**src/rtl/fpu_hazard_scoreboard.sv**
```systemverilog
// fpu_hazard_scoreboard: per-FP-register writeback countdowns that stall decode on RAW/WAW hazards.
// Optional stall-cycle statistics counter enabled by defining FPU_HAZARD_STATS_EN.
module fpu_hazard_scoreboard #(
  parameter int NREG    = 32,
  parameter int CNT_W   = 2,
  parameter int MAX_LAT = 3
) (
  input  logic        clk,
  input  logic        rstn,
  input  logic        dec_valid,
  input  logic [4:0]  rs1,
  input  logic [4:0]  rs2,
  input  logic [4:0]  rd,
  input  logic        use_rs1,
  input  logic        use_rs2,
  input  logic        reg_write,
  input  logic        is_hazard_0,
  input  logic        is_hazard_1,
  input  logic        is_hazard_2,
  input  logic        flush,
  input  logic        pipe_stall,
  output logic        stall,
  output logic        pending_any,
  output logic [31:0] stall_count
);
  logic [CNT_W-1:0] cnt [NREG];
  logic [CNT_W-1:0] lat;
  logic             raw, waw, issue;
  assign lat   = is_hazard_2 ? CNT_W'(MAX_LAT) : is_hazard_1 ? CNT_W'(2) : is_hazard_0 ? CNT_W'(1) : '0;
  assign raw   = (use_rs1 && cnt[rs1] != '0) || (use_rs2 && cnt[rs2] != '0);
  // a younger short op must not retire before an older long op to the same rd
  assign waw   = reg_write && (cnt[rd] > lat);
  assign stall = dec_valid && !flush && (raw || waw);
  assign issue = dec_valid && !flush && !stall && !pipe_stall && reg_write;
  always_comb begin
    pending_any = 1'b0;
    for (int i = 0; i < NREG; i++) pending_any = pending_any | (cnt[i] != '0);
  end
  for (genvar i = 0; i < NREG; i++) begin : g_cnt
    always_ff @(posedge clk or negedge rstn)
      if (!rstn) cnt[i] <= '0;
      else if (!pipe_stall) cnt[i] <= (issue && rd == 5'(i)) ? lat : (cnt[i] != '0 ? cnt[i] - 1'b1 : '0);
  end
`ifdef FPU_HAZARD_STATS_EN
  logic [31:0] stall_cnt;
  always_ff @(posedge clk or negedge rstn)
    if (!rstn) stall_cnt <= '0;
    else if (stall && !pipe_stall) stall_cnt <= stall_cnt + 32'd1;
  assign stall_count = stall_cnt;
`else
  assign stall_count = 32'd0;
`endif
endmodule

```
**config.mk**
```make
export PLATFORM = asap7
export DESIGN_NAME = fpu_hazard_scoreboard
export DESIGN_NICKNAME = d
export VERILOG_FILES = /design/src/rtl/fpu_hazard_scoreboard.sv
export SDC_FILE = /design/constraint.sdc
export NUM_CORES = 1
export LEC_CHECK = 0
export ABC_AREA = 1
export BUFFER_PORTS_ARGS = -buffer_cell BUFx4_ASAP7_75t_R
export CAP_MARGIN = 25
export CORE_AREA = 0.8 0.8 16.7 16.9
export CORNER = WC
export DETAILED_ROUTE_END_ITERATION = 16
export DIE_AREA = 0 0 17.5 17.7
export GPL_ROUTABILITY_DRIVEN = 1
export GPL_TIMING_DRIVEN = 0
export PLACE_DENSITY = 0.77
export SLEW_MARGIN = 20
export SYNTH_ARGS = -nofsm -noshare
export SYNTH_HDL_FRONTEND = slang
export SYNTH_SLANG_ARGS = --single-unit
```
**constraint.sdc**
```tcl
# times in ps, capacitances in fF
create_clock -name clk -period 540 [get_ports clk]
set_input_delay 81 -clock clk [delete_from_list [all_inputs] [get_ports clk]]
set_output_delay 81 -clock clk [all_outputs]
set_load 0.5 [all_outputs]
```
Word-level counts from Yosys, hierarchy flattened
Cells that the tools add are included.
Widths: inputs -> output; s select.
{"block": "word_totals", "regBits": 64, "input_bits": 26, "elab_cells": 289}
{"block": "classes", "n_mux": 76, "magnitude_cmp": 4, "reduce_logical": 80, "bitwise": 34, "n_eq_ne": 31, "add_sub_neg": 32}
{"operator": "$mux 2", "count": 72}
{"operator": "$eq 5x5->1 const B", "count": 16}
{"operator": "$reduce_bool 2->1", "count": 34}
{"operator": "$sub 2x1->2 const B", "count": 32}
{"operator": "$eq 5x4->1 const B", "count": 8}
{"operator": "$logic_and 1x1->1", "count": 40}
{"operator": "$or 1x1->1", "count": 31}
{"operator": "$bmux 2 s5", "count": 3}
{"operator": "$eq 5x3->1 const B", "count": 4}
{"operator": "$ge 6x6->1 const B", "count": 3}
{"operator": "$not 5->6", "count": 3}
{"operator": "$eq 5x2->1 const B", "count": 2}
{"operator": "$eq 5x1->1 const B", "count": 1}
{"operator": "$logic_not 5->1", "count": 1}
{"operator": "$logic_not 1->1", "count": 3}
{"operator": "$gt 2x2->1", "count": 1}
{"operator": "$logic_or 1x1->1", "count": 2}
{"operator": "$mux 1", "count": 1}

Longest topological paths before layout
Gate-level depths: netlist of the first run.
{"block": "logic_depth", "ltp_word": 32, "ltp_mapped": 16, "depth_no_buf": 13}

Worst setup path after synthesis of the first run
Ideal clock, no wire load.
{"block": "synth_timing", "path_type": "register to register", "start": "reg cnt[20] (netlist bit)", "end": "reg cnt[32] (netlist bit)", "arrival_ps": 502.0, "setup_time_ps": 37.1, "stages_incl_launch_ff": 15, "path_slack_ps": 0.9, "synth_period_minus_slack_ps": 539.1, "path_cell_list": "DFFASRHQNx1 -> INVx1 -> OA21x2 -> INVx1 -> AOI21x1 -> OAI21x1 -> NAND2x1 -> AND2x2 -> OAI21x1 -> NAND2x1 -> NOR2x2 -> BUFx12f -> NAND3x2 -> OAI21x1 -> OAI21x1"}
{"block": "synth_between", "elab_chain_cells": 14, "word_cells_on_any_way": 24}
{"element": "start, declared", "line": "26", "rtl": "logic [CNT_W-1:0] cnt [NREG];"}
{"element": "start signal, assigned by index", "line": "42", "rtl": "else if (!pipe_stall) cnt[i] <= (issue && rd == 5'(i)) ? lat : (cnt[i] != '0 ? cnt[i] - 1'b1 : '0);"}
{"element": "parallel branches: the longest is 6 deep, another holds $gt 2x2->1"}
{"element": "$logic_or 1x1->1 (*)", "line": "33", "rtl": "assign stall = dec_valid && !flush && (raw || waw);"}
{"element": "$logic_and 1x1->1 (*)", "line": "33"}
{"element": "$logic_not 1->1 (*)", "line": "34", "rtl": "assign issue = dec_valid && !flush && !stall && !pipe_stall && reg_write;"}
{"element": "$logic_and 1x1->1 (*) (3 in a row)", "line": "34"}
{"element": "$logic_and 1x1->1 (*)", "line": "42"}
{"element": "$mux 2 (*)", "line": "42"}
Every way passes the cells marked *. The select of a mux whose other input is x is not followed.
A chain may end at the register's enable or synchronous reset.

Worst setup path after layout of the first run
{"block": "layout_timing", "start": "reg cnt[43] (netlist bit)", "end": "out stall"}
{"block": "layout_between", "elab_chain_cells": 8, "word_cells_on_any_way": 18}
{"element": "parallel branches: the longest is 6 deep, another holds $gt 2x2->1"}
{"element": "$logic_or 1x1->1 (*)", "line": "33"}
{"element": "$logic_and 1x1->1 (*)", "line": "33"}
{"element": "end, declared", "line": "22", "rtl": "output logic stall,"}
Marked as above.

==> reports/results.ini, run 1 <==
[routing]
first_pass_iters = 5
wl_m4_um = 344
ant_nets = 0
wl_per_instance_um = 2.18
dr_wl_m3_mm = 1.38
drc = 0
length_of_routed_wiring_on_m2_um = 964
route.detailed.vias_per_inst = 6.93
drtIter0Drc = 107
via_count = 8672
detail_route.wirelength_mm = 2.73

[placement]
place.gp.congestion = 0.621
detailed_place_hpwl_mm = 2.04
io_buffers = 20

[logic_synthesis]
synth_comb_area_leader = simple AND/OR/NAND/NOR gates
ys_top_cells_by_area = DFFASRHQNx1, NAND2x1, OAI21x1
synth_compound_gate_area_share_pct = 27.7
ys_seq_area_share_pct = 21.7
synth_top_area_share_pct = 21.7
synth-adder-area-share_pct = 0
yosys.cell_types.count = 30
post_synth_xor_area_fraction_pct = 0
synth.ff_latch_count = 64
post_synth_instance_area_um2 = 112
synth_top_cell_by_area = DFFASRHQNx1
area_fraction_in_and_or_nand_and_nor_cells_after_synthesis_pct = 39.0
count_of_synthesis_stage_warnings_from_yosys = 1
synthCells = 936
syn_area_per_cell_um2 = 0.120

[floorplan]
num_io_pins = 60
floorplan.core_area_um2 = 253
die_x_um = 17.5
fp.dieH_um = 17.7
dieArea_um2 = 310
initial_core_util_pct = 44.3
floorplan.rows = 59

[worst_hold_path]
hp-class = input pin to async pin

[global_route]
grt_pass1_wl_mm = 4.28
aggregate_global_route_resource_usage_pct = 11.0
grt_max_degree = 65
grt_pass1_vias = 7950
global_route.overflow_total = 0

[sta]
fin_max_slew_vios = 0
fin_crit_sh_pct = 111
timing.setup.tns_ps = -3261
worst_path_setup_slack_after_routing_ps = -59.3
period_minus_slack_ps = 599
clock-skew-final_ps = 8.96
finalSetupViolations = 66
report.final.hold_viol_count = 0
max_slew_margin_pct = 59.0
max_freq_mhz = 1670
grt_setup_unrepaired = yes
finalHoldWorstSlack_ps = 17.1
worst_margin_slew_ps = 131

[power_and_ir_drop]
leak_nw = 1600
power_report.internal_total_w = 0.000136
power-per-cell-area_nw_per_um2 = 1790
power.switching_w = 0.0000958
sequential_share_of_power_pct = 25.6
peakVddDrop_uv = 857
sw_frac_of_total_pct = 41.0
power.clock.fraction_pct = 38.4
logic_gate_share_of_total_power_pct = 36.0

[cts]
clock_tree.buffer_depth = 2
insertion_delay_ps = 96
cts_num_sinks = 64
tritoncts = built
cts_root_buf = BUFx4
clk_pin_slew_worst_paths_ps = 33
cts-htree-levels = 3
cts_buffers = 9

[setup_path]
worst_path_max_delay_cell = DFFASRHQNx1
r2r_setup_slack_ps = -58
worst_path_largest_cell_delay_ps = 103
cp_data_required_time_ps = 459
crit_path_capture_type = output pin
crit_fanout = 3
critical_path_launch_point_type = flip-flop
reg2regPathDepth = 17
critical_path.cell_chain = BUFx3, NAND2x2, AOI21x1, AOI21x1, OAI21x1, NAND2x1, AOI21x1, NAND2x1, NAND2x1, NAND2x2, OA211x2, BUFx6f
timing.setup.critical_path_class = flip-flop to output pin
critPathArrivalTime_ps = 518

[cells_and_area]
number_of_diodes_added_for_antenna_fixing = 0
layout-drive-gt1-share_pct = 32.3
num-nets-final = 1154
reg_top3 = cnt (64)
largest_register_ffs = 64
biggest_register = cnt
area.growth.synth_to_final_pct = 16.6

[flow_run]
max_cap_viol_count = 0

[outcome]
run_status = finished with violations
failed_checks = negative setup slack

## routing by layer
layer  up-vias  global-route usage [%]  part of all wire, %
M1        3259                       -                    -
M2        4780                    26.4                   35
M6           0                       0                    0
M7           -                       0                    0
M5           0                    1.96                  1.5
M4          40                    2.95                   13
M3         593                    22.3                   50
## final timing paths
kind | from | to
max | cnt[43] | stall
min | rstn | cnt[32]
max reg2reg | cnt[43] | cnt[38]
min reg2reg | cnt[37] | cnt[37]
max in group asynchronous | rstn | cnt[52]
min in group clk | pipe_stall | cnt[27]
## synth_stat cells
cell and number:
DFFASRHQNx1 64, NAND3x1 9, AND3x1 34, BUFx4f 6, OA211x2 1, NAND3x2 30, OAI21x1 164, BUFx8 3
BUFx12f 6, TIELOx1 1, INVx8 1, INVx2 4, BUFx6f 4, NOR2x2 1, AND2x2 80, TIEHIx1 1
INVx4 1, AOI21x1 86, INVx1 89, OA21x2 10, NOR3x1 2, BUFx2 63, AND5x1 2, AND4x1 6
NAND2x1 238, NOR2x1 11, OR5x1 4, BUFx3 6, INVx3 1, AO21x1 8
## critical path, delay by kind of cell (launching register included)
family	cells	cell delay (ps)
compound gates	5	135
simple gates	5	119
flops	1	103
buf+inv	2	64
## stage by stage
step                      total power [W]  setup WS (ps)  cells  instance area [um^2]  util (%)
after floorplan                  0.000124          0.919   1030                   116         -
after global placement           0.000139          -85.0   1168                   122      48.1
after global routing             0.000241          -82.5   1251                   131      51.6
after detailed placement         0.000139          -91.5   1168                   122      48.1
final                            0.000234          -59.3   1251                   131      51.6
after CTS                        0.000232          -56.8   1248                   130      51.3
## cell families after synthesis
| logic type | Yosys count |
|---|---|
| DFF | 64 |
| buffers and inverters | 184 |
| and+or+nand+nor | 417 |
| AOI/OAI and AO/OA | 269 |
| other | 2 |
## power groups by stage
stage,combinational (W),clock (W),sequential [W]
finish,0.0000841,0.0000897,0.0000598
global route,0.0000876,0.0000938,0.0000598
CTS,0.0000821,0.0000903,0.0000598
detailed placement,0.0000776,0,0.0000617
global placement,0.0000772,0,0.0000617
floorplan,0.0000626,0,0.0000616
## layout by cell type (no fill, tap or decap), types with 2 or more instances in the layout
cell and n:
BUFx12f 8, AOI21x1 86, TIEHIx1 64, AO21x1 8, INVx2 45, BUFx10 2
OAI21x1 164, DFFASRHQNx1 64, NOR2x1 11, OA21x2 10, NAND3x1 7, TIELOx1 32
BUFx2 111, AND4x1 6, INVx3 2, BUFx3 21, BUFx8 5, BUFx6f 7
AND2x2 80, BUFx4 28, BUFx4f 7, INVx1 48, NAND2x1 236, NAND3x2 32
OR5x1 4, NAND2x2 2, NOR3x1 2, AND3x1 34
## timing repair
action | in CTS | in global routing
hold endpoints to repair | 0 | 18
hold buffers | 0 | 1
setup buffers | 64 | 0
gates cloned | 1 | 0
setup endpoints to repair | 66 | 66
pin swaps | 16 | 4
resized for setup | 51 | 1
## cell type report
class / count / area (um^2)
clock buffers: 15 / 1.82
multi-input cells: 686 / 75.3
inverters: 96 / 5.03
tie cells: 96 / 4.20
fillers: 1293 / 122
clock inverters: 1 / 0.0729
plain buffers: 87 / 8.43
well taps: 118 / 3.44
flip-flops and latches: 64 / 24.3
repair buffers: 88 / 8.08
No activity file was read; power rests on OpenSTA's default activity.
==> inputs of run 2 (changes only) <==
--- a/config.mk
+++ b/config.mk
@@ -15,6 +15,7 @@
 export GPL_ROUTABILITY_DRIVEN = 1
 export GPL_TIMING_DRIVEN = 0
 export PLACE_DENSITY = 0.77
+export SKIP_CTS_REPAIR_TIMING = 1
 export SLEW_MARGIN = 20
 export SYNTH_ARGS = -nofsm -noshare
 export SYNTH_HDL_FRONTEND = slang
==> reports/results.ini, run 2 (same netlist as run 1, synthesis figures left out) <==
[power_and_ir_drop]
power.switching_w = 0.0000950  ; -0.89%
peakVddDrop_uv = 895  ; +4.5%
logic_gate_share_of_total_power_pct = 35.5  ; -0.5 points
power-per-cell-area_nw_per_um2 = 1770  ; -0.84%
leak_nw = 1600  ; -0.15%
sw_frac_of_total_pct = 41.1  ; about the same
power_report.internal_total_w = 0.000135  ; -1.0%
sequential_share_of_power_pct = 25.9  ; +0.3 points
power.clock.fraction_pct = 38.7  ; +0.3 points
fin_total_pwr_w = 0.000231  ; -0.97%

[placement]
detailedPlace.worstSlack_ps = -91.5  ; unchanged
dpl-instance-area_um2 = 122  ; unchanged
detailed_place_hpwl_mm = 2.04  ; unchanged
io_buffers = 20  ; unchanged
place.gp.congestion = 0.621  ; unchanged

[cts]
cts-htree-levels = 3  ; unchanged
insertion_delay_ps = 96  ; about the same
tritoncts = built
cts_root_buf = BUFx4
cts_buffers = 9  ; unchanged
cts_num_sinks = 64  ; unchanged
clk_pin_slew_worst_paths_ps = 33  ; about the same
clock_tree.buffer_depth = 2  ; unchanged

[setup_path]
r2r_end = cnt[32]
cp_data_required_time_ps = 459  ; about the same
critical_path.reg2reg.startpoint = cnt[21]
timing.setup.critical_path_class = flip-flop to output pin
timing.critical_path.max_delay_family = compound AO/OA/AOI/OAI gates
crit_path_capture_type = output pin
path_common_cell = OAI21x1
critical_path_launch_point_type = flip-flop
critPathArrivalTime_ps = 522  ; +3 ps
crit_fanout = 5  ; +2
reg2regPathDepth = 15  ; -2
critical_path.cell_chain = INVx2, OA21x2, INVx1, AOI21x1, OAI21x1, NAND2x1, AND2x2, OAI21x1, NAND2x2, OA211x2, BUFx6f
worst-path-buf-inv = 3  ; +1
worst_path_max_delay_cell = DFFASRHQNx1
r2r_setup_slack_ps = -61  ; -3 ps
worst_path_largest_cell_delay_ps = 115  ; +12 ps

[cells_and_area]
layout-drive-gt1-share_pct = 32.5  ; +0.15 points
area.growth.synth_to_final_pct = 16.5
biggest_register = cnt
most_frequent_standard_cell_in_the_layout_excluding_fill_and_tap_cells = NAND2x1
num-nets-final = 1155  ; +0.087%
number_of_diodes_added_for_antenna_fixing = 0  ; unchanged
most-common-layout-cells = NAND2x1, OAI21x1, BUFx2
finish.instance_area_um2 = 130  ; -0.12%
largest_register_ffs = 64  ; unchanged
reg_top3 = cnt (64)
postLayoutCoreUtil_pct = 51.6  ; -0.063 points

[floorplan]
floorplan.core_area_um2 = 253  ; unchanged
dieArea_um2 = 310  ; unchanged
num_io_pins = 60  ; unchanged
fp.dieH_um = 17.7  ; unchanged
floorplan.rows = 59  ; unchanged
initial_core_util_pct = 44.3  ; unchanged
die_x_um = 17.5  ; unchanged

[flow_run]
max_cap_viol_count = 0  ; unchanged

[sta]
period_minus_slack_ps = 603  ; +3.41 ps
grt_setup_unrepaired = yes
max_slew_margin_pct = 58.9  ; -0.097 points
clock-skew-final_ps = 7.97  ; -0.987 ps
worst_path_setup_slack_after_routing_ps = -62.7  ; -3.41 ps
worst_margin_slew_ps = 132  ; +0.309 ps
finalSetupViolations = 66  ; unchanged
max_freq_mhz = 1660  ; -0.57%
report.final.hold_viol_count = 0  ; unchanged
fin_crit_sh_pct = 112  ; +0.63 points
fin_max_slew_vios = 0  ; unchanged

[routing]
drc = 0  ; unchanged
ant_nets = 0  ; unchanged
wl_per_instance_um = 2.17  ; -0.52%
route.detailed.vias_per_inst = 6.81  ; -1.8%
via_count = 8525  ; -1.7%
drtIter0Drc = 148  ; +38%
detail_route.wirelength_mm = 2.72  ; -0.44%
first_pass_iters = 4  ; -1

[global_route]
grt_pass1_wl_mm = 4.11  ; -3.9%
grt_pass1_vias = 7534  ; -5.2%
grt_max_degree = 65  ; unchanged
aggregate_global_route_resource_usage_pct = 10.6  ; -0.39 points
global_route.overflow_total = 0  ; unchanged

[outcome]
failed_checks = negative setup slack
run_status = finished with violations

[worst_hold_path]
hp-class = input pin to async pin

==> run 2: cell types whose count changed in the layout (fill, tap and decap cells not counted) <==
cell	before	now
BUFx2	111	119
BUFx3	21	16
BUFx12f	8	7
BUFx4	28	27
NAND2x1	236	235
NAND2x2	2	3
==> run 2: layer usage <==
metal | share of wire [%] | global-route usage (%) | wire [um] | vias to the layer above
M7 | 0 | 0 | 0 | -
M6 | 0 | 0 | 0 | 0
M5 | 1.4 | 1.96 | 39 | 0
M4 | 12 | 3.02 | 321 | 38
M3 | 50 | 21.2 | 1370 | 567
M2 | 36 | 25.6 | 987 | 4661
M1 | - | - | - | 3259
==> run 2: power groups by stage <==
stage           Clock, W  Sequential [W]  Combinational (W)
6_report       0.0000895       0.0000598          0.0000821
5_1_grt        0.0000939       0.0000598          0.0000856
4_1_cts        0.0000903       0.0000599          0.0000776
3_5_place_dp           0       0.0000617          0.0000776
3_3_place_gp           0       0.0000617          0.0000772
2_1_floorplan          0       0.0000616          0.0000626
==> run 2: final cells by class <==
type	instances	area [um^2]
fillers	1308	122
well taps	118	3.44
plain buffers	87	8.43
tie cells	96	4.20
clock inverters	1	0.0729
clock buffers	15	1.82
flip-flops and latches	64	24.3
repair buffers	89	7.86
inverters	96	5.03
multi-input cells	686	75.3
==> run 2: stage by stage <==
step / std cells / hold slack, ps / TNS (ps)
6_report: 1252 / 16.4 / -3387
5_1_grt: 1252 / 13.1 / -4337
4_1_cts: 1184 / 38.3 / -4775
3_5_place_dp: 1168 / 123 / -5475
3_3_place_gp: 1168 / 120 / -5214
2_1_floorplan: 1030 / 52.8 / 0
==> run 2: how the worst max path moves through the flow <==
stage	endpoint	slack, ps	depth (start not counted)	start
after floorplan	cnt[32]	0.9	14	cnt[20]
after global placement	cnt[38]	-85	15	rd[1]
after detailed placement	cnt[11]	-92	15	rd[1]
after CTS	stall	-145	12	cnt[21]
after global routing	stall	-82	11	cnt[62]
final	stall	-63	11	cnt[21]
